File: src/rtl/morse_pkg.sv
// Shared Morse timing ratios, ASCII constants and symbol typedefs.
// Used by the decoder now and by sender/receiver going forward.
package morse_pkg;

    localparam int DOT      = 1;
    localparam int DASH     = 3;
    localparam int CHAR_GAP = 3;
    localparam int WORD_GAP = 7;

    // Decision thresholds in units: dot/dash split and char end, word end.
    localparam int CHAR_THRESH = 2;
    localparam int WORD_THRESH = 5;
    localparam int SAT_UNITS   = 8;

    localparam logic [7:0] ASCII_QMARK = 8'h3F;
    localparam logic [7:0] ASCII_SPACE = 8'h20;

    typedef logic [7:0] pattern_t;
    typedef logic [3:0] nsym_t;

    typedef enum logic [1:0] {
        IDLE,
        MARK,
        GAP
    } state_t;

endpackage

File: src/rtl/morse_decoder_if.sv
// Character output handshake of the Morse decoder.
// Decoder is master; the character consumer is slave.
interface morse_decoder_if;
    logic [7:0] o_char;
    logic       o_valid;
    logic       i_ready;

    modport master (
        output o_char,
        output o_valid,
        input  i_ready
    );

    modport slave (
        input  o_char,
        input  o_valid,
        output i_ready
    );
endinterface

File: src/rtl/morse_lut.sv
// Combinational Morse (pattern, length) to ASCII lookup.
// Pattern holds the first symbol in bit nsym-1; dot=0, dash=1.
module morse_lut
    import morse_pkg::*;
#(
    parameter int MAX_SYMBOLS = 6
) (
    input  logic [MAX_SYMBOLS-1:0] pattern,
    input  nsym_t                  nsym,
    output logic [7:0]             ascii
);

    pattern_t p;

    always_comb begin
        p = '0;
        p[MAX_SYMBOLS-1:0] = pattern;
        ascii = ASCII_QMARK;
        case ({nsym, p})
            {4'd2, 8'd1}:  ascii = 8'h41;
            {4'd4, 8'd8}:  ascii = 8'h42;
            {4'd4, 8'd10}: ascii = 8'h43;
            {4'd3, 8'd4}:  ascii = 8'h44;
            {4'd1, 8'd0}:  ascii = 8'h45;
            {4'd4, 8'd2}:  ascii = 8'h46;
            {4'd3, 8'd6}:  ascii = 8'h47;
            {4'd4, 8'd0}:  ascii = 8'h48;
            {4'd2, 8'd0}:  ascii = 8'h49;
            {4'd4, 8'd7}:  ascii = 8'h4A;
            {4'd3, 8'd5}:  ascii = 8'h4B;
            {4'd4, 8'd4}:  ascii = 8'h4C;
            {4'd2, 8'd3}:  ascii = 8'h4D;
            {4'd2, 8'd2}:  ascii = 8'h4E;
            {4'd3, 8'd7}:  ascii = 8'h4F;
            {4'd4, 8'd6}:  ascii = 8'h50;
            {4'd4, 8'd13}: ascii = 8'h51;
            {4'd3, 8'd2}:  ascii = 8'h52;
            {4'd3, 8'd0}:  ascii = 8'h53;
            {4'd1, 8'd1}:  ascii = 8'h54;
            {4'd3, 8'd1}:  ascii = 8'h55;
            {4'd4, 8'd1}:  ascii = 8'h56;
            {4'd3, 8'd3}:  ascii = 8'h57;
            {4'd4, 8'd9}:  ascii = 8'h58;
            {4'd4, 8'd11}: ascii = 8'h59;
            {4'd4, 8'd12}: ascii = 8'h5A;
            {4'd5, 8'd31}: ascii = 8'h30;
            {4'd5, 8'd15}: ascii = 8'h31;
            {4'd5, 8'd7}:  ascii = 8'h32;
            {4'd5, 8'd3}:  ascii = 8'h33;
            {4'd5, 8'd1}:  ascii = 8'h34;
            {4'd5, 8'd0}:  ascii = 8'h35;
            {4'd5, 8'd16}: ascii = 8'h36;
            {4'd5, 8'd24}: ascii = 8'h37;
            {4'd5, 8'd28}: ascii = 8'h38;
            {4'd5, 8'd30}: ascii = 8'h39;
            default:       ascii = ASCII_QMARK;
        endcase
    end

endmodule

File: src/rtl/morse_decoder.sv
// Morse line decoder: times marks/spaces in clock cycles, classifies
// dots/dashes and emits ASCII characters over a valid/ready port.
module morse_decoder
    import morse_pkg::*;
#(
    parameter int UNIT_CYCLES = 4,
    parameter int MAX_SYMBOLS = 6
) (
    input  logic            i_clk,
    input  logic            i_rst_n,
    input  logic            i_data_morse,
    morse_decoder_if.master bus,
    output logic            o_overflow,
    output logic            o_busy
);

    localparam int CNT_MAX = SAT_UNITS * UNIT_CYCLES;
    localparam int CNT_W   = $clog2(CNT_MAX + 1);

    localparam logic [CNT_W-1:0] CNT_SAT  = CNT_W'(CNT_MAX);
    localparam logic [CNT_W-1:0] DOT_MIN  = CNT_W'(UNIT_CYCLES / 2);
    localparam logic [CNT_W-1:0] DASH_MIN = CNT_W'(CHAR_THRESH * UNIT_CYCLES);
    localparam logic [CNT_W-1:0] CHAR_CNT = CNT_W'(CHAR_THRESH * UNIT_CYCLES);
    localparam logic [CNT_W-1:0] WORD_CNT = CNT_W'(WORD_THRESH * UNIT_CYCLES);

    logic                   sync1;
    logic                   line;
    logic                   prev;
    logic [CNT_W-1:0]       cnt;
    logic [CNT_W-1:0]       cnt_next;
    state_t                 state;
    logic [MAX_SYMBOLS-1:0] pattern;
    nsym_t                  nsym;
    logic                   overlong;
    logic                   word_pending;
    logic [7:0]             lut_char;
    logic                   emit;
    logic [7:0]             emit_char;

    morse_lut #(
        .MAX_SYMBOLS(MAX_SYMBOLS)
    ) u_lut (
        .pattern(pattern),
        .nsym   (nsym),
        .ascii  (lut_char)
    );

    // Run length of the current synchronised level, restarting at 1.
    always_comb begin
        cnt_next = cnt;
        if (line != prev) cnt_next = CNT_W'(1);
        else if (cnt != CNT_SAT) cnt_next = cnt + 1'b1;
    end

    always_comb begin
        emit      = 1'b0;
        emit_char = overlong ? ASCII_QMARK : lut_char;
        if (state == GAP && !line) begin
            if (cnt_next == CHAR_CNT && nsym != '0) begin
                emit = 1'b1;
            end else if (cnt_next == WORD_CNT && word_pending) begin
                emit      = 1'b1;
                emit_char = ASCII_SPACE;
            end
        end
    end

    always_ff @(posedge i_clk or negedge i_rst_n) begin
        if (!i_rst_n) begin
            sync1 <= 1'b0;
            line  <= 1'b0;
            prev  <= 1'b0;
            cnt   <= '0;
        end else begin
            sync1 <= i_data_morse;
            line  <= sync1;
            prev  <= line;
            cnt   <= cnt_next;
        end
    end

    always_ff @(posedge i_clk or negedge i_rst_n) begin
        if (!i_rst_n) begin
            state        <= IDLE;
            pattern      <= '0;
            nsym         <= '0;
            overlong     <= 1'b0;
            word_pending <= 1'b0;
            o_busy       <= 1'b0;
            o_overflow   <= 1'b0;
            bus.o_char   <= '0;
            bus.o_valid  <= 1'b0;
        end else begin
            unique case (state)
                IDLE: begin
                    if (line) begin
                        state  <= MARK;
                        o_busy <= 1'b1;
                    end
                end
                MARK: begin
                    if (!line) begin
                        if (cnt < DOT_MIN) begin
                            if (nsym != '0) begin
                                state <= GAP;
                            end else begin
                                state  <= IDLE;
                                o_busy <= 1'b0;
                            end
                        end else begin
                            if (nsym == nsym_t'(MAX_SYMBOLS)) begin
                                overlong <= 1'b1;
                            end else begin
                                pattern <= {pattern[MAX_SYMBOLS-2:0],
                                            cnt >= DASH_MIN};
                                nsym    <= nsym + 1'b1;
                            end
                            state <= GAP;
                        end
                    end
                end
                GAP: begin
                    if (line) begin
                        state <= MARK;
                    end else if (emit) begin
                        if (nsym != '0) begin
                            pattern      <= '0;
                            nsym         <= '0;
                            overlong     <= 1'b0;
                            word_pending <= 1'b1;
                        end else begin
                            word_pending <= 1'b0;
                            state        <= IDLE;
                            o_busy       <= 1'b0;
                        end
                    end
                end
                default: begin
                    state  <= IDLE;
                    o_busy <= 1'b0;
                end
            endcase

            // A full, unaccepted output register drops the new character.
            if (emit) begin
                if (!bus.o_valid || bus.i_ready) begin
                    bus.o_char  <= emit_char;
                    bus.o_valid <= 1'b1;
                end else begin
                    o_overflow <= 1'b1;
                end
            end else if (bus.i_ready) begin
                bus.o_valid <= 1'b0;
            end
        end
    end

endmodule

File: src/flat_wrapper.sv
// flat-port wrapper written by rule: the top's interface ports become plain ports
module morse_decoder_flat import morse_pkg::*;
#(
    parameter int UNIT_CYCLES = 4,
    parameter int MAX_SYMBOLS = 6
)
  (i_clk, i_rst_n, i_data_morse, o_overflow, o_busy, bus_o_char, bus_o_valid, bus_i_ready);
  morse_decoder_if bus_i ();
  input  logic i_clk;
  input  logic i_rst_n;
  input  logic i_data_morse;
  output logic o_overflow;
  output logic o_busy;
  output wire logic [$bits(bus_i.o_char)-1:0] bus_o_char;
  output wire logic [$bits(bus_i.o_valid)-1:0] bus_o_valid;
  input wire logic [$bits(bus_i.i_ready)-1:0] bus_i_ready;
  assign bus_o_char = bus_i.o_char;
  assign bus_o_valid = bus_i.o_valid;
  assign bus_i.i_ready = bus_i_ready;
  morse_decoder #(.UNIT_CYCLES(UNIT_CYCLES), .MAX_SYMBOLS(MAX_SYMBOLS)) u_core (.i_clk(i_clk), .i_rst_n(i_rst_n), .i_data_morse(i_data_morse), .bus(bus_i), .o_overflow(o_overflow), .o_busy(o_busy));
endmodule
File: config.mk
export PLATFORM = asap7
export DESIGN_NAME = morse_decoder_flat
export DESIGN_NICKNAME = d
export VERILOG_FILES = /design/src/rtl/morse_pkg.sv /design/src/rtl/morse_decoder_if.sv /design/src/rtl/morse_lut.sv /design/src/rtl/morse_decoder.sv /design/src/flat_wrapper.sv
export SDC_FILE = /design/constraint.sdc
export NUM_CORES = 1
export LEC_CHECK = 0
export BUFFER_PORTS_ARGS = -buffer_cell BUFx2_ASAP7_75t_R
export CAP_MARGIN = 20
export CORE_ASPECT_RATIO = 0.8
export CORE_UTILIZATION = 23
export CORNER = TC
export CTS_CLUSTER_DIAMETER = 30
export DETAILED_ROUTE_END_ITERATION = 12
export GPL_ROUTABILITY_DRIVEN = 1
export SLEW_MARGIN = 20
export SYNTH_ARGS = -nofsm -noshare
export SYNTH_HDL_FRONTEND = slang
export SYNTH_SLANG_ARGS = --single-unit
export TNS_END_PERCENT = 5
File: constraint.sdc
# times in ps, capacitances in fF
create_clock -name i_clk -period 570 [get_ports i_clk]
set_input_delay 28.5 -clock i_clk [delete_from_list [all_inputs] [get_ports i_clk]]
set_output_delay 28.5 -clock i_clk [all_outputs]
set_load 1 [all_outputs]
File: asap7_excerpts/config.mk
# From asap7/config.mk (excerpt)
# A value set with ?= is a default, which the design's own settings replace.
export DONT_USE_CELLS          = *x1p*_ASAP7* *xp*_ASAP7*
export DONT_USE_CELLS          += SDF* ICG*
export PLACE_DENSITY ?= 0.60
export MIN_ROUTING_LAYER       ?= M2
export MIN_CLK_ROUTING_LAYER   ?= M4
export MAX_ROUTING_LAYER       ?= M7
File: asap7_excerpts/tech.lef
# From asap7/lef/asap7_tech_1x_201209.lef (excerpt)
LAYER M2
  TYPE ROUTING ;
  DIRECTION HORIZONTAL ;
  WIDTH 0.018 ;
  PITCH 0.045 0.036 ;
END M2
LAYER M3
  TYPE ROUTING ;
  DIRECTION VERTICAL ;
  PITCH 0.036 ;
  WIDTH 0.018 ;
END M3
LAYER M4
  TYPE ROUTING ;
  DIRECTION HORIZONTAL ;
  PITCH 0.048 ;
  WIDTH 0.024 ;
END M4
LAYER M5
  TYPE ROUTING ;
  DIRECTION VERTICAL ;
  PITCH 0.048 ;
  WIDTH 0.024 ;
END M5
LAYER M6
  TYPE ROUTING ;
  DIRECTION HORIZONTAL ;
  PITCH 0.064 ;
  WIDTH 0.032 ;
END M6
LAYER M7
  TYPE ROUTING ;
  DIRECTION VERTICAL ;
  PITCH 0.064 ;
  WIDTH 0.032 ;
  TYPE ROUTING ;
  DIRECTION VERTICAL ;
END M7
# From asap7/lef/asap7sc7p5t_28_R_1x_220121a.lef (excerpt)
SITE asap7sc7p5t
  CLASS CORE ;
  SIZE 0.054 BY 0.270 ;
END asap7sc7p5t
File: asap7_excerpts/setRC.tcl
# From asap7/setRC.tcl (excerpt)
# Resistance in kohm and capacitance in fF, per um of wire. Final timing uses extracted values instead.
set_layer_rc -layer M2 -resistance 4.62311E-02 -capacitance 1.84542E-01
set_layer_rc -layer M3 -resistance 3.63251E-02 -capacitance 1.53955E-01
set_layer_rc -layer M4 -resistance 2.03083E-02 -capacitance 1.89434E-01
set_layer_rc -layer M5 -resistance 1.93005E-02 -capacitance 1.71593E-01
set_layer_rc -layer M6 -resistance 1.18619E-02 -capacitance 1.76146E-01
set_layer_rc -layer M7 -resistance 1.25311E-02 -capacitance 1.47030E-01
set_wire_rc -signal -resistance 3.23151E-02 -capacitance 1.73323E-01
set_wire_rc -clock -resistance 5.13971E-02 -capacitance 1.44549E-01
File: asap7_excerpts/cells.lib
/* Parts of the Liberty data used for synthesis and timing (excerpt, values as in the source). It
   holds, for a selection of cell families, the type with the most total area after synthesis (run
   1). Some cells of the worst setup path after layout (run 1) are included. Delay tables are given
   for some arcs of that path, cut to the rows and columns near its slews and loads. Of an arc's
   conditions, only those that set its delay on the path are kept. Further tables are examples, with
   their first few index points only. Units and nominal conditions, the same in each file, are given
   once. Everything else is left out. */
/* asap7/lib/NLDM/asap7sc7p5t_AO_RVT_TT_nldm_211120.lib.gz */
library (asap7sc7p5t_AO_RVT_TT_nldm_211120) {
  delay_model : table_lookup;
  capacitive_load_unit (1,ff);
  leakage_power_unit : "1pW";
  time_unit : "1ps";
  voltage_unit : "1V";
  nom_temperature : 25;
  nom_voltage : 0.7;
  operating_conditions (PVT_0P7V_25C) {
    process : 1;
    temperature : 25;
    voltage : 0.7;
  }
  power_lut_template (power_template_7x7_x1) {
    variable_1 : input_transition_time;
    variable_2 : total_output_net_capacitance;
  }
  cell (AO21x1_ASAP7_75t_R) {
    area : 0.08748;
    leakage_power () {
      value : 121.333;
    }
    pin (Y) {
      direction : output;
      function : "(A1 * A2) + (B)";
      internal_power () {
        related_pin : "B";
        when : "(!A1 * !A2)";
        rise_power (power_template_7x7_x1) {
          index_1 ("5, 10, 20");
          index_2 ("0.72, 1.44");
          values ( \
            "0.101072, 0.105126", \
            "0.096912, 0.100737", \
            "0.092836, 0.0960597" \
          );
        }
      }
    }
    pin (A1) {
      direction : input;
      capacitance : 0.556025;
    }
    pin (A2) {
      direction : input;
      capacitance : 0.57002;
    }
    pin (B) {
      direction : input;
      capacitance : 0.570737;
    }
  }
}
/* asap7/lib/NLDM/asap7sc7p5t_INVBUF_RVT_TT_nldm_220122.lib.gz */
library (asap7sc7p5t_INVBUF_RVT_TT_nldm_211120) {
  lu_table_template (delay_template_7x7_x1) {
    variable_1 : input_net_transition;
    variable_2 : total_output_net_capacitance;
  }
  cell (INVx1_ASAP7_75t_R) {
    area : 0.04374;
    pin (Y) {
      direction : output;
      function : "!A";
      timing () {
        related_pin : "A";
        timing_sense : negative_unate;
        timing_type : combinational;
        cell_fall (delay_template_7x7_x1) {
          index_1 ("80, 160");
          index_2 ("2.88, 5.76, 11.52");
          values ( \
            "33.1966, 47.1425, 68.0362", \
            "44.3655, 63.7283, 92.1292" \
          );
        }
      }
    }
    pin (A) {
      direction : input;
      capacitance : 0.619928;
    }
  }
}
/* asap7/lib/NLDM/asap7sc7p5t_OA_RVT_TT_nldm_211120.lib.gz */
library (asap7sc7p5t_OA_RVT_TT_nldm_211120) {
  lu_table_template (delay_template_7x7_x1) {
    variable_1 : input_net_transition;
    variable_2 : total_output_net_capacitance;
  }
  cell (OAI22x1_ASAP7_75t_R) {
    area : 0.1458;
    pin (Y) {
      direction : output;
      function : "(!A1 * !A2) + (!B1 * !B2)";
      timing () {
        related_pin : "A2";
        timing_sense : negative_unate;
        timing_type : combinational;
        when : "(!A1 * B1 * !B2)";
        cell_rise (delay_template_7x7_x1) {
          index_1 ("80, 160, 320");
          index_2 ("0.72, 1.44");
          values ( \
            "24.7827, 30.311", \
            "32.9309, 40.2357", \
            "44.7438, 54.3122" \
          );
        }
      }
    }
    pin (A1) {
      direction : input;
      capacitance : 1.07027;
    }
    pin (A2) {
      direction : input;
      capacitance : 1.2082;
    }
    pin (B1) {
      direction : input;
      capacitance : 0.978748;
    }
    pin (B2) {
      direction : input;
      capacitance : 1.12179;
    }
  }
}
/* asap7/lib/NLDM/asap7sc7p5t_SEQ_RVT_TT_nldm_220123.lib */
library (asap7sc7p5t_SEQ_RVT_TT_nldm_220123) {
  lu_table_template (delay_template_7x7) {
    variable_1 : input_net_transition;
    variable_2 : total_output_net_capacitance;
  }
  power_lut_template (passive_power_template_7x1) {
    variable_1 : input_transition_time;
  }
  cell (DFFASRHQNx1_ASAP7_75t_R) {
    area : 0.37908;
    leakage_power () {
      value : 288.555;
    }
    pin (QN) {
      direction : output;
      function : "IQN";
      timing () {
        related_pin : "CLK";
        timing_sense : non_unate;
        timing_type : rising_edge;
        cell_rise (delay_template_7x7) {
          index_1 ("10, 20, 40");
          index_2 ("5.76, 11.52");
          values ( \
            "80.8384, 105.117", \
            "84.197, 108.496", \
            "89.7751, 114.05" \
          );
        }
      }
    }
    pin (CLK) {
      direction : input;
      capacitance : 0.462899;
      internal_power () {
        when : "(!D * !RESETN * !SETN * !QN)";
        rise_power (passive_power_template_7x1) {
          index_1 ("5, 10");
          values ( \
            "0.267014, 0.264108" \
          );
        }
      }
    }
    pin (D) {
      direction : input;
      capacitance : 0.561679;
    }
    pin (RESETN) {
      direction : input;
      capacitance : 0.73979;
    }
    pin (SETN) {
      direction : input;
      capacitance : 1.07945;
    }
    ff (IQN,IQNN) {
      clear : "!SETN";
      clocked_on : "CLK";
      next_state : "!D";
      preset : "!RESETN";
    }
  }
}
/* asap7/lib/NLDM/asap7sc7p5t_SIMPLE_RVT_TT_nldm_211120.lib.gz */
library (asap7sc7p5t_SIMPLE_RVT_TT_nldm_211120) {
  lu_table_template (delay_template_7x7_x1) {
    variable_1 : input_net_transition;
    variable_2 : total_output_net_capacitance;
  }
  cell (AND3x1_ASAP7_75t_R) {
    area : 0.08748;
    pin (Y) {
      direction : output;
      function : "(A * B * C)";
      timing () {
        related_pin : "C";
        timing_sense : positive_unate;
        timing_type : combinational;
        cell_fall (delay_template_7x7_x1) {
          index_1 ("20, 40, 80, 160");
          index_2 ("0.72, 1.44");
          values ( \
            "20.4921, 23.1757", \
            "25.9776, 28.7748", \
            "33.5416, 36.483", \
            "43.6568, 46.8735" \
          );
        }
      }
    }
    pin (A) {
      direction : input;
      capacitance : 0.589755;
    }
    pin (B) {
      direction : input;
      capacitance : 0.553015;
    }
    pin (C) {
      direction : input;
      capacitance : 0.55229;
    }
  }
  cell (NAND2x1_ASAP7_75t_R) {
    area : 0.08748;
    pin (Y) {
      direction : output;
      function : "(!A) + (!B)";
      timing () {
        related_pin : "A";
        timing_sense : negative_unate;
        timing_type : combinational;
        cell_rise (delay_template_7x7_x1) {
          index_1 ("20, 40");
          index_2 ("1.44, 2.88, 5.76, 11.52");
          values ( \
            "18.7545, 24.5881, 36.0576, 58.8838", \
            "25.3203, 32.1452, 43.7216, 66.2966" \
          );
        }
      }
    }
    pin (A) {
      direction : input;
      capacitance : 0.990183;
    }
    pin (B) {
      direction : input;
      capacitance : 0.990331;
    }
  }
  cell (OR3x1_ASAP7_75t_R) {
    area : 0.08748;
    leakage_power () {
      value : 98.7865;
    }
    pin (Y) {
      direction : output;
      function : "(A) + (B) + (C)";
      timing () {
        related_pin : "B";
        timing_sense : positive_unate;
        timing_type : combinational;
        cell_fall (delay_template_7x7_x1) {
          index_1 ("20, 40, 80");
          index_2 ("2.88, 5.76");
          values ( \
            "40.4876, 50.7821", \
            "45.0603, 55.3883", \
            "52.2006, 62.8343" \
          );
        }
      }
    }
    pin (A) {
      direction : input;
      capacitance : 0.591509;
    }
    pin (B) {
      direction : input;
      capacitance : 0.553062;
    }
    pin (C) {
      direction : input;
      capacitance : 0.553348;
    }
  }
}
Word level (Yosys, flattened, before mapping). Index checks and enable logic that the tools add are counted.

Add/sub/neg operators: 2. Multipliers: 0. Div/mod/pow operators: 0. $lt $le $gt $ge: 2. Eq/ne operators: 55. Shift operators: 0. Mux-type cells: 50. Bitwise logic cells: 2. Reductions and logical operators: 18.

Operator list (count): one-hot mux 7 bit (36 select lines) (1); == test 10 x 9 -> 1 bit, second input constant (22); == test 10 x 8 -> 1 bit, second input constant (12); 2-to-1 mux 6 bit (8); 2-to-1 mux 4 bit (6); 2-to-1 mux 8 bit (3); == test 10 x 7 -> 1 bit, second input constant (2); 2-to-1 mux 1 bit (19); 2-to-1 mux 2 bit (7); AND reduction 7 bit (2); inequality test 2 bit, second input constant (6); one-hot mux 6 bit (2 select lines) (1); inequality test 2 x 1 -> 1 bit, second input constant (4); one-hot mux 4 bit (2 select lines) (1); 2-to-1 mux 7 bit (1); adder 6 x 1 -> 6 bit, second input constant (1); == test 6 x 4 -> 1 bit, second input constant (1); == test 6 x 5 -> 1 bit, second input constant (1); greater-or-equal comparator 6 x 4 -> 1 bit, second input constant (1); less-than comparator 6 x 2 -> 1 bit, second input constant (1); inequality test 6 bit, second input constant (1); one-hot mux 2 bit (3 select lines) (1); AND reduction 2 bit (3); AND reduction 5 bit (1); 18 further kinds (23).

Register bits after elaboration: 34. Bits in latches: 0. Memory bits (writable): 0. Memory bits (read-only): 0. Output and inout port bits: 11. Memories: 0.

Longest topological paths before layout. Gate-level depths: netlist (run 1).

Depth in word-level cells: 11. Depth in mapped cells: 9. Gate-level depth less buffers: 9.

Cells and area by module. A second synthesis (run 1) with hierarchy kept.

Cells, all modules: 339. Area total of the unflattened synthesis: 41.130 um^2.

By module, submodules not included: morse_decoder (times used 1, cells each 195, area an instance 27.644 um^2, seq. area each 12.889 um^2); morse_lut (times used 1, cells each 144, area an instance 13.486 um^2, seq. area each 0.000 um^2).

Least setup slack after synthesis (run 1). Ideal clock, no wire load.

Path type: flip-flop to flip-flop. Start: register u_core.cnt[3]. End: register u_core.nsym[1]. Arrival time: 305.7 ps. Required time: 542.1 ps. Setup slack: 236.5 ps. Stages on the path, launching flop included: 9. Buffers on the path: 1. Cell sequence: DFFASRHQNx1 OR4x1 XOR2x2 AND4x1 AO21x1 NAND2x1 AOI21x1 BUFx3 OAI22x1.

Longest elaborated chain between the ends: 10. Elaborated cells on any way between the ends: 15.

RTL lines: start: declaration (line morse_decoder.sv:29) `logic [CNT_W-1:0] cnt;`; start signal: assignment (line morse_decoder.sv:78) `cnt <= cnt_next;`; adder 6 x 1 -> 6 bit / inequality test 6 bit (equally long branches) (line morse_decoder.sv:52) `else if (cnt != CNT_SAT) cnt_next = cnt + 1'b1;`; 2-to-1 mux 6 bit (line morse_decoder.sv:52); 2-to-1 mux 6 bit (line morse_decoder.sv:51) `if (line != prev) cnt_next = CNT_W'(1);`; == test 6 x 5 -> 1 bit (line morse_decoder.sv:61) `end else if (cnt_next == WORD_CNT && word_pending) begin`; logical AND 1 bit (line morse_decoder.sv:61); 2-to-1 mux 1 bit (line morse_decoder.sv:61); 2-to-1 mux 1 bit (line morse_decoder.sv:59) `if (cnt_next == CHAR_CNT && nsym != '0) begin`; 2-to-1 mux 1 bit (line morse_decoder.sv:58) `if (state == GAP && !line) begin`; inequality test 2 x 1 -> 1 bit (no line); AND reduction 7 bit (no line) (*); end signal: assignment (line morse_decoder.sv:116) `nsym <= nsym + 1'b1;`; end: declaration (line morse_decoder.sv:33) `nsym_t nsym;`.

Mark *: on every way between the ends. The rest lies on a longest branch, timed or not. A chain may end at the register's enable or synchronous reset.

Final worst setup path (run 1).
Start: register u_core.nsym[0]. End: register u_core.nsym[3].

Longest elaborated chain between the ends: 6. Elaborated cells on any way between the ends: 14.

RTL lines: parallel branches: the longest is 6 deep, another holds adder 4 x 1 -> 4 bit.

Parallel ways; which one is timed is not known. The select of a mux whose other input is x is not followed.

The excerpt's cells in the synthesized netlist (run 1).
Instances and area: DFFASRHQNx1 (count 33, total area 12.510 um^2); AO21x1 (count 26, total area 2.274 um^2); OR3x1 (count 21, total area 1.837 um^2); NAND2x1 (count 19, total area 1.662 um^2); AND3x1 (count 17, total area 1.487 um^2); INVx1 (count 31, total area 1.356 um^2); OAI22x1 (count 2, total area 0.292 um^2); other types (27) (count 138, total area 14.624 um^2); total (count 287, total area 36.042 um^2).

Cell delays on the worst setup path of the routed design (run 1). Extracted parasitics: loads include the wires, and delays are computed at the effective capacitance, not at the whole load.

Path type: flip-flop to flip-flop. Clock arrival at the launching flip-flop: 53.7 ps.

Arcs: DFFASRHQNx1 (timing arc CLK->QN, transitions rise->rise, wire delay to the input 0.0 ps, input transition 19.0 ps, load capacitance 7.98 fF, arc delay 93.0 ps); INVx1 (timing arc A->Y, transitions rise->fall, wire delay to the input 0.2 ps, input transition 84.5 ps, load capacitance 6.13 fF, arc delay 49.3 ps); OR3x1 (timing arc B->Y, transitions fall->fall, wire delay to the input 0.5 ps, input transition 59.5 ps, load capacitance 5.19 fF, arc delay 56.4 ps); AND3x1 (timing arc C->Y, transitions fall->fall, wire delay to the input 1.1 ps, input transition 44.5 ps, load capacitance 0.61 fF, arc delay 26.4 ps); AO21x1 (timing arc A2->Y, transitions fall->fall, wire delay to the input 0.0 ps, input transition 8.9 ps, load capacitance 3.94 fF, arc delay 31.6 ps); NAND2x1 (timing arc A->Y, transitions fall->rise, wire delay to the input 0.3 ps, input transition 32.1 ps, load capacitance 5.65 fF, arc delay 40.0 ps); AOI21x1 (timing arc A2->Y, transitions rise->fall, wire delay to the input 0.7 ps, input transition 59.5 ps, load capacitance 11.68 fF, arc delay 50.7 ps); OAI22x1 (timing arc A2->Y, transitions fall->rise, wire delay to the input 2.1 ps, input transition 100.3 ps, load capacitance 0.90 fF, arc delay 28.3 ps).

Arrival time: 434.5 ps. Required time: 602.4 ps. Setup slack: 167.9 ps.

==> summary.txt, run 1 <==
Status
  • Status: finished, final reports clean

CTS
  • Clock sinks: 33
  • Root Driver: BUFx4
  • H-tree levels: 2
  • Clock slew at reported path FFs: 21 ps
  • Setup bufs post-CTS: 0
  • Worst-Skew Late Latency: ~55 ps
  • Max clock buf depth: 2
  • TritonCTS Buffers: 5
  • Cts hold-fix bufs: 3
  • PostCTS Resize Cnt: 0
  • CTS tree: done

STA
  • Max-slew violation count: 0
  • Slew @ Worst Pin: between 150 and 200 ps
  • Rel. slew slack: 49.79%
  • Final min period: slightly above 400 ps
  • WHS: about 2.4 ps
  • RSZ-0062 raised after global routing: no
  • Fmax: about 2500 MHz
  • Worst clock skew: ~3.4 ps
  • Tcrit/Tclk final: between 70 and 80%
  • # setup viols final: 0
  • Final Hold Fails: 0
  • Setup tns final: 0 ps

Detailed routing
  • DRT iter0 DRCs: around 110
  • Routed vias/inst: between 6 and 7
  • Drt total wl: between 700 and 800 um
  • Wire length per cell: about 1.8 um
  • Total number of vias: approximately 2,800
  • 1st-pass router iterations: 4
  • # DRC: 0
  • Antenna-violating nets left: 0

Global route
  • Vias in the first global route: 2,473
  • First-pass GRT wire length: around 1.2 mm
  • GRT Max-Usage Layer: M2
  • Grt M4 use: approximately 1.4%
  • Largest net degree at the start of global routing: 34
  • All-layer global routing usage: ~4.2%
  • M2 GRT Util: 11.23%
  • Global routing M3 resource utilization: under 10%
  • Total congestion overflow: 0

Die
  • Die X-Extent: roughly 16 um
  • Initial Utilization: 23.37%
  • Core ar.: approximately 150 um^2
  • Io pins: 15
  • Die area: 211.1 um^2
  • Rows: ~40
  • Die Y: roughly 13 um

Setup path
  • Data arrival time of the critical path: approximately 430 ps
  • Critical R2R Launch: u_core.nsym[0]
  • CP required: about 600 ps
  • Number of cells on the worst reg-to-reg path: 7
  • Critical path startpoint category: flip-flop
  • Reg2reg end: u_core.nsym[3]
  • Critical Path Fanout Max: 11
  • CP endpoint kind: flip-flop
  • Critical path type: reg -> reg
  • Worst R2R Setup Slack: 168 ps

Pwr
  • Sw Ratio: a little over two fifths
  • Power per cell area: about 5600 nW/um^2
  • NetSw: between 0.09 and 0.1 mW
  • Combinational share of power: approximately two fifths
  • Clock network power share: about a fifth
  • Worst VDD drop: around 0.96 mV
  • Reg power frac: 41.3%
  • Int Pwr: between 0.1 and 0.15 mW
  • Leakage Power: approximately 32 nW

Synthesis
  • Yosys reg bits: 33
  • Synth warn: 1
  • Synth cell types: 34
  • Main flop type after synthesis: DFFASRHQNx1
  • Top cells by count, synth: DFFASRHQNx1, INVx1, AO21x1, OR3x1, NAND2x1
  • Cells after Synth: 287
  • Top post-synthesis cells by area: DFFASRHQNx1, AO21x1, OR3x1
  • Seq/Total Area, Yosys: approximately a third
  • Most common cell in the synthesized netlist: DFFASRHQNx1
  • Mapped Area: approximately 36 um^2
  • Synth async-reset ratio: 100.0%
  • Synth top area share: between 30% and 40%
  • Syn avg cell area: 0.1256 um^2
  • Top cell type by total area after synthesis: DFFASRHQNx1

Hold path
  • Hold depth: 3
  • Worst min-delay path category: in -> reg
  • Hold Path Sink: u_core.bus.o_valid
  • Origin of the worst min-delay path: bus_i_ready

Cells and area
  • Diode count: 0
  • Share of cells above drive strength 1: 20.80%
  • Area grow syn2layout: 11.93%
  • Fin nets: around 330

Place
  • HPWL after DPL: approximately 540 um
  • PortBufs: 13
  • Final Wtd Congestion: roughly 0.58

Flow run
  • Max Cap Viol: 0
[power by group through the flow]
stage | clock network (mW) | logic [mW] | registers [mW]
after floorplan | 0 | 0.101 | 0.0760
after global placement | 0 | 0.0847 | 0.0936
after detailed placement | 0 | 0.0851 | 0.0939
after CTS | 0.0463 | 0.0856 | 0.0924
after global routing | 0.0485 | 0.0905 | 0.0938
final | 0.0454 | 0.0865 | 0.0930
[cell type report]
cell class,instances,area [um^2]
clock buffers,7,0.7582
repair buffers,17,1.254
tie cells,34,1.487
fillers,707,113.9
flip-flops and latches,33,12.51
multi-input cells,201,20.35
well taps,82,2.391
inverters,35,1.589
[kinds of logic after synthesis]
logic type                Yosys count  share of synthesized area (%)
xor gates and xnor gates            5                          2.225
DFF                                33                          34.71
buffers and inverters              51                          8.576
and+or+nand+nor                   123                          32.81
AOI/OAI and AO/OA                  73                          21.44
other                               2                         0.2427
[worst max path at each step]
stage                   startpoint           endpoint  depth (start not counted)  slack, ps
floorplan            u_core.cnt[3]     u_core.nsym[1]                          8        236
global placement    u_core.nsym[0]  u_core.pattern[5]                          7        183
detailed placement  u_core.nsym[0]  u_core.pattern[4]                          7        176
CTS                 u_core.nsym[0]     u_core.nsym[3]                          7        171
global route        u_core.nsym[0]     u_core.nsym[3]                          7        153
finish              u_core.nsym[0]     u_core.nsym[3]                          7        168
[routing by layer]
layer	wire length, um	vias to the layer above
M7	0	-
M6	0	0
M5	9	0
M4	75	13
M3	311	167
M2	326	1561
M1	-	1069
[per-stage QoR]
stage	setup WS, ps	area [um^2]	util, %	power (mW)	cells
after global placement	182.8	39.37	25.52	0.1784	399
final	167.9	40.34	26.16	0.2249	409
after CTS	171.2	40.34	26.16	0.2243	409
after global routing	153.3	40.34	26.16	0.2328	409
after detailed placement	176.4	39.37	25.52	0.1790	399
after floorplan	236.5	37.44	-	0.1774	319
[cell usage in the layout, fill, tap and decap left out, drive strengths merged, types with 3 or more instances in the layout]
cell	Yosys	routed
INV	35	35
XOR2	3	3
OA21	11	11
BUF	16	24
NOR2	11	11
OR5	7	7
OR3	21	21
AO32	7	7
AND2	16	16
AND4	9	9
AND3	17	17
AO21	27	27
NAND2	20	20
DFFASRHQN	33	33
OR2	3	3
AND5	7	7
AO22	4	4
OAI21	14	14
TIEHI	1	33
AOI21	5	5
OR4	10	10
[sequential cells by signal (all words and copies together) (netlist names)]
name                 flops
u_core.o_overflow        1
u_core.bus.o_valid       1
u_core.nsym              4
u_core.prev              1
u_core.o_busy            1
u_core.sync1             1
u_core.bus.o_char        7
u_core.line              1
u_core.word_pending      1
u_core.state             2
u_core.pattern           6
u_core.cnt               6
u_core.overlong          1
[critical path, cell delays in order (launching register included)]
cell	delay [ps]
DFFASRHQNx1	93
INVx1	49
OR3x1	56
AND3x1	26
AO21x1	32
NAND2x1	40
AOI21x1	51
OAI22x1	28
Note: power is estimated with default switching activity, not from simulation.
==> run 2: changes to the inputs <==
==> constraint.sdc (replaced) <==
# times in ps, capacitances in fF
create_clock -name i_clk -period 385 [get_ports i_clk]
set_input_delay 19.25 -clock i_clk [delete_from_list [all_inputs] [get_ports i_clk]]
set_output_delay 19.25 -clock i_clk [all_outputs]
set_load 1 [all_outputs]
==> run 2 against run 1 <==
Net effect:
- the run now ends with negative hold slack unresolved
- via count is 1.4% higher
- clock power grew 55%
- non-clock buffer count rose by 18
- clock skew up 0.33 ps
- flip-flop and latch count did not move
- setup slack lost 150 ps
- sequential share of layout area fell by 1.2 points
- global-route usage increased by 0.17 points
- first-iteration DRC count down 20%
- die area did not move
- largest cell class unchanged
==> summary.txt, run 2 (same netlist as run 1, synthesis figures left out) <==
Die
  • Rows: 41 (unchanged)
  • Die Y: 13.20 um (unchanged)
  • Core ar.: 154.2 um^2 (unchanged)
  • Initial Utilization: 23.37% (unchanged)
  • Die area: 211.1 um^2 (unchanged)
  • Die X-Extent: 16.00 um (unchanged)
  • Io pins: 15 (unchanged)

Place
  • Final Wtd Congestion: 0.5733 (-0.71%)
  • PortBufs: 13 (unchanged)
  • HPWL after DPL: 564.7 um (+4.3%)

Flow run
  • Max Cap Viol: 0 (unchanged)

Global route
  • Largest net degree at the start of global routing: 34 (unchanged)
  • Total congestion overflow: 0 (unchanged)
  • Grt M4 use: 1.635% (+0.20 points)
  • GRT Max-Usage Layer: M2
  • All-layer global routing usage: 4.328% (+0.17 points)
  • M2 GRT Util: 11.52% (+0.29 points)
  • Vias in the first global route: 2,554 (+3.3%)
  • Global routing M3 resource utilization: 7.507% (+0.44 points)
  • First-pass GRT wire length: 1.223 mm (+3.2%)

STA
  • # setup viols final: 0 (unchanged)
  • Tcrit/Tclk final: 95.35% (+25 points)
  • Slew @ Worst Pin: 162.7 ps (+2.033 ps)
  • Worst clock skew: 3.751 ps (+0.3303 ps)
  • Fmax: 2724 MHz (+9.5%)
  • Setup tns final: 0 ps (unchanged)
  • Max-slew violation count: 0 (unchanged)
  • Final Hold Fails: 3 (+3)
  • Final min period: 367.1 ps (-35.00 ps)
  • Rel. slew slack: 49.16% (-0.64 points)
  • WHS: -1.624 ps (-4.010 ps)
  • RSZ-0062 raised after global routing: no

Detailed routing
  • 1st-pass router iterations: 4 (unchanged)
  • Drt total wl: 745 um (+3.2%)
  • Total number of vias: 2,850 (+1.4%)
  • # DRC: 0 (unchanged)
  • Wire length per cell: 1.741 um (-1.4%)
  • Antenna-violating nets left: 0 (unchanged)
  • DRT iter0 DRCs: 91 (-20%)
  • Routed vias/inst: 6.659 (-3.1%)

Cells and area
  • Largest regs: u_core.bus.o_char: 7 flops, u_core.cnt: 6 flops, u_core.pattern: 6 flops
  • Share of cells above drive strength 1: 25.14% (+4.3 points)
  • Area grow syn2layout: 16.59%
  • Diode count: 0 (unchanged)
  • Max reg flops: 7 (unchanged)
  • Fin nets: 349 (+5.4%)
  • Top reg by flops: u_core.bus.o_char
  • Commonest non-fill, non-tap cells in the layout: DFFASRHQNx1, TIEHIx1, INVx1

CTS
  • CTS tree: done
  • Clock slew at reported path FFs: 19 ps (about the same)
  • Root Driver: BUFx4
  • Clock sinks: 33 (unchanged)
  • TritonCTS Buffers: 5 (unchanged)
  • Worst-Skew Late Latency: 55 ps (about the same)
  • H-tree levels: 2 (unchanged)
  • PostCTS Resize Cnt: 0 (unchanged)
  • Max clock buf depth: 2 (unchanged)

Status
  • Failing checks: negative hold slack
  • Status: finished with violations

Setup path
  • CP required: 422 ps (-180 ps)
  • Number of cells on the worst reg-to-reg path: 8 (+1)
  • Critical path type: reg -> reg
  • Data arrival time of the critical path: 404 ps (-30 ps)
  • Critical path startpoint category: flip-flop
  • Reg2reg end: u_core.bus.o_char[6]
  • CP endpoint kind: flip-flop
  • Critical R2R Launch: u_core.nsym[3]
  • Critical Path Fanout Max: 9 (-2)
  • Worst R2R Setup Slack: 18 ps (-150 ps)

Pwr
  • Worst VDD drop: 1.868 mV (+94%)
  • Power per cell area: 8368 nW/um^2 (+50%)
  • Leakage Power: 35.28 nW (+9.7%)

Hold path
  • Worst min-delay path category: in -> async
## run 2: cell types whose count changed in the layout (fill, tap and decap cells not counted), sizes merged
cell  change
BUF      +18
INV       +1
## run 2: routing by layer
metal	part of all wire, %	up-vias	wire (um)
M7	0	-	0
M6	0	0	0
M5	0.81	0	6
M4	10	10	76
M3	43	182	321
M2	46	1552	340
M1	-	1106	-
## run 2: through the flow
| step | setup WS [ps] | cells | util [%] | total power, mW | cell area, um^2 |
|---|---|---|---|---|---|
| 3_3_place_gp | 21.84 | 414 | 26.38 | 0.2778 | 40.68 |
| 4_1_cts | 10.80 | 427 | 27.15 | 0.3504 | 41.87 |
| 6_report | 17.89 | 428 | 27.25 | 0.3516 | 42.02 |
| 3_5_place_dp | 16.54 | 414 | 26.38 | 0.2794 | 40.68 |
| 2_1_floorplan | 51.45 | 319 | - | 0.2626 | 37.44 |
| 5_1_grt | 9.055 | 428 | 27.25 | 0.3645 | 42.02 |
## run 2: report_power, final
| part | total, mW | internal, mW | switching (mW) |
|---|---|---|---|
| Sequential | 0.126 | 0.0989 | 0.0273 |
| Clock | 0.0704 | 0.0357 | 0.0348 |
| Combinational | 0.155 | 0.0660 | 0.0890 |
| Total | 0.352 | 0.201 | 0.151 |
## run 2: critical path: stages (launching register included)
cell and delay (ps):
DFFASRHQNx1 91, INVx1 32, OR4x1 54, OR3x1 38, AND3x1 19, OA211x2 37, AND4x1 21, OR4x1 45
OAI21x1 11
## run 2: how the worst max path moves through the flow
stage | from | endpoint | slack (ps) | depth (start not counted)
2_1_floorplan | u_core.cnt[3] | u_core.nsym[1] | 51 | 8
5_1_grt | u_core.nsym[3] | u_core.bus.o_char[6] | 9 | 8
4_1_cts | u_core.cnt[0] | u_core.nsym[3] | 11 | 7
3_5_place_dp | u_core.cnt[0] | u_core.nsym[3] | 17 | 7
3_3_place_gp | u_core.nsym[3] | u_core.bus.o_char[6] | 22 | 8
6_report | u_core.nsym[3] | u_core.bus.o_char[6] | 18 | 8
## run 2: layout make-up
class                      instances  area (um^2)
fill                             703        112.2
multi-input combinational        201        20.35
sequential                        33        12.51
timing repair buffer              35        2.858
tap                               82        2.391
inverter                          35        1.589
tie                               34        1.487
clock buffer                       7       0.7582
clock inverter                     1      0.07290
## run 2: what timing repair did
action	CTS	global route
hold buffers	5	0
setup buffers	0	1
hold endpoints to repair	36	0
setup endpoints to repair	0	1
==> run 3: changes to the inputs <==
==> constraint.sdc (replaced) <==
# times in ps, capacitances in fF
create_clock -name i_clk -period 385 [get_ports i_clk]
set_input_delay 57.75 -clock i_clk [delete_from_list [all_inputs] [get_ports i_clk]]
set_output_delay 57.75 -clock i_clk [all_outputs]
set_load 1 [all_outputs]
==> run 3 against run 2 <==
Net effect:
- the run now ends clean
- first-iteration DRC count shrank 3.3%
- global-route usage is essentially flat
- setup slack lost 0.60 ps
- flip-flop and latch count is the same
- via count grew 0.49%
- register-to-register slack is essentially flat
- cell area shrank 0.69%
- wire length grew 0.13%
- die area is the same
- clock-buffer cell count is the same
- highest routed layer unchanged
==> summary.txt, run 3 (same netlist as run 1, synthesis figures left out) <==
Status
  • Status: finished, final reports clean

Pwr
  • Worst VDD drop: 1.866 mV (about the same)
  • Int Pwr: 0.2000 mW (-0.26%)
  • Pwr Total: 0.3512 mW (-0.13%)
  • Combinational share of power: 44.0% (about the same)
  • Clock network power share: 20.0% (about the same)
  • Sw Ratio: 43.03% (+0.072 points)
  • Reg power frac: 35.9% (about the same)
  • NetSw: 0.1511 mW (about the same)
  • Power per cell area: 8416 nW/um^2 (+0.57%)
  • Leakage Power: 35.00 nW (-0.77%)

Detailed routing
  • # DRC: 0 (unchanged)
  • DRT iter0 DRCs: 88 (-3.3%)
  • Total number of vias: 2,864 (+0.49%)
  • 1st-pass router iterations: 3 (-1)
  • WL M4: 77 um (+1.3%)
  • Max layer used: M5
  • Routed vias/inst: 6.755 (+1.4%)
  • Drt total wl: 746 um (+0.13%)
  • DR WL M3: 324 um (+0.93%)
  • Antenna-violating nets left: 0 (unchanged)
  • Wl on M2: 336 um (-1.2%)
  • Wire length per cell: 1.759 um (+1.1%)

Setup path
  • Critical path's largest stage delay: 92 ps (about the same)
  • Critical path type: reg -> reg
  • CP max-delay cell: DFFASRHQNx1
  • CP endpoint kind: flip-flop
  • Critical path startpoint category: flip-flop
  • Ordered cell list for the critical path: INVx1 -> OR4x1 -> OR3x1 -> AND3x1 -> OA211x2 -> AND4x1 -> OR4x1 -> OAI21x1
  • Critical Path Fanout Max: 9 (unchanged)
  • Data arrival time of the critical path: 405 ps (about the same)
  • CP required: 422 ps (about the same)
  • CP dominant cell by count: OR4x1

STA
  • # setup viols final: 0 (unchanged)
  • RSZ-0062 raised after global routing: no
  • Final min period: 367.7 ps (+0.5954 ps)
  • Worst clock skew: 3.659 ps (-0.09167 ps)
  • Rel. slew slack: 49.45% (+0.29 points)
  • Max-slew violation count: 0 (unchanged)
  • Fmax: 2720 MHz (-0.16%)
  • Slew @ Worst Pin: 161.8 ps (-0.9136 ps)
  • Setup tns final: 0 ps (unchanged)
  • Final Hold Fails: 0 (-3)
  • Tcrit/Tclk final: 95.51% (+0.15 points)

Global route
  • Largest net degree at the start of global routing: 34 (unchanged)
  • Vias in the first global route: 2,543 (-0.43%)
  • All-layer global routing usage: 4.318% (-0.0098 points)
  • First-pass GRT wire length: 1.219 mm (-0.33%)
  • Total congestion overflow: 0 (unchanged)

Die
  • Die area: 211.1 um^2 (unchanged)
  • Core ar.: 154.2 um^2 (unchanged)
  • Die Y: 13.20 um (unchanged)
  • Rows: 41 (unchanged)
  • Initial Utilization: 23.37% (unchanged)
  • Io pins: 15 (unchanged)
  • Die X-Extent: 16.00 um (unchanged)

Cells and area
  • Share of cells above drive strength 1: 24.27% (-0.88 points)
  • Max reg flops: 7 (unchanged)
  • Area grow syn2layout: 15.78%
  • Fill cells: 701 (-0.28%)
  • Final Core Density: 27.06% (-0.19 points)
  • Fin nets: 345 (-1.1%)
  • Largest regs: u_core.bus.o_char: 7 flops, u_core.cnt: 6 flops, u_core.pattern: 6 flops
  • Commonest non-fill, non-tap cells in the layout: DFFASRHQNx1, TIEHIx1, INVx1
  • Top reg by flops: u_core.bus.o_char
  • Diode count: 0 (unchanged)

Flow run
  • Max Cap Viol: 0 (unchanged)

CTS
  • Root Driver: BUFx4
  • Max clock buf depth: 2 (unchanged)
  • PostCTS Resize Cnt: 0 (unchanged)
  • TritonCTS Buffers: 5 (unchanged)
  • H-tree levels: 2 (unchanged)
  • Worst-Skew Late Latency: 55 ps (about the same)
  • Clock slew at reported path FFs: 20 ps (about the same)
  • Clock sinks: 33 (unchanged)
  • CTS tree: done

Place
  • HPWL after DPL: 564.7 um (unchanged)
  • Final Wtd Congestion: 0.5733 (unchanged)
  • PortBufs: 13 (unchanged)

Hold path
  • Worst min-delay path category: in -> reg
[run 3: cell count changes in the layout (fill, tap and decap cells not counted)]
cell	before	now
BUFx2	19	15
[run 3: path summary, 6_finish.rpt]
check,start,endpoint,slack [ps],cells past startpoint
max,u_core.nsym[3],u_core.bus.o_char[6],17,8
min,i_data_morse,u_core.sync1,19,2
max reg2reg,u_core.nsym[3],u_core.bus.o_char[6],17,8
min reg2reg,u_core.sync1,u_core.line,47,1
max in group asynchronous,i_rst_n,u_core.pattern[0],323,1
min in group asynchronous,i_rst_n,u_core.pattern[5],22,1
[run 3: worst max-delay path, delay by kind of cell (launching register included)]
family / cells / cell delay, ps
simple gates: 5 / 177
flops: 1 / 92
compound gates: 2 / 47
buf+inv: 1 / 32
[run 3: through the flow]
step	setup slack (ps)	hold slack, ps	cell area (um^2)	instances
after floorplan	51.45	36.59	37.44	319
after global placement	21.84	47.41	40.68	414
after detailed placement	16.54	47.46	40.68	414
after CTS	10.80	0.8564	41.51	422
after global routing	9.055	16.01	41.73	424
final	17.30	19.09	41.73	424
[run 3: power groups by stage]
stage	Combinational [mW]	Sequential, mW	Clock (mW)
6_report	0.155	0.126	0.0704
5_1_grt	0.162	0.128	0.0748
4_1_cts	0.152	0.126	0.0722
3_5_place_dp	0.151	0.128	0
3_3_place_gp	0.150	0.128	0
2_1_floorplan	0.150	0.112	0
[run 3: repair_timing]
action / 4_1_cts / 5_1_grt
hold endpoints to repair: 0 / 1
endpoints found under the setup margin: 0 / 1
setup buffers: 0 / 1
hold buffers: 0 / 1
[run 3: final cells by class]
cell class	count	area (um^2)	area share (%)
tie cells	34	1.487	3.564
well taps	82	2.391	5.730
clock inverters	1	0.07290	0.1747
inverters	35	1.589	3.809
flip-flops and latches	33	12.51	29.98
clock buffers	7	0.7582	1.817
repair buffers	31	2.566	6.150
multi-input cells	201	20.35	48.78
[run 3: metal layers]
metal	track usage, %	vias up
M1	-	1098
M2	11.54	1565
M3	7.436	189
M4	1.653	12
M5	0.5774	0
M6	0	0
M7	0	-
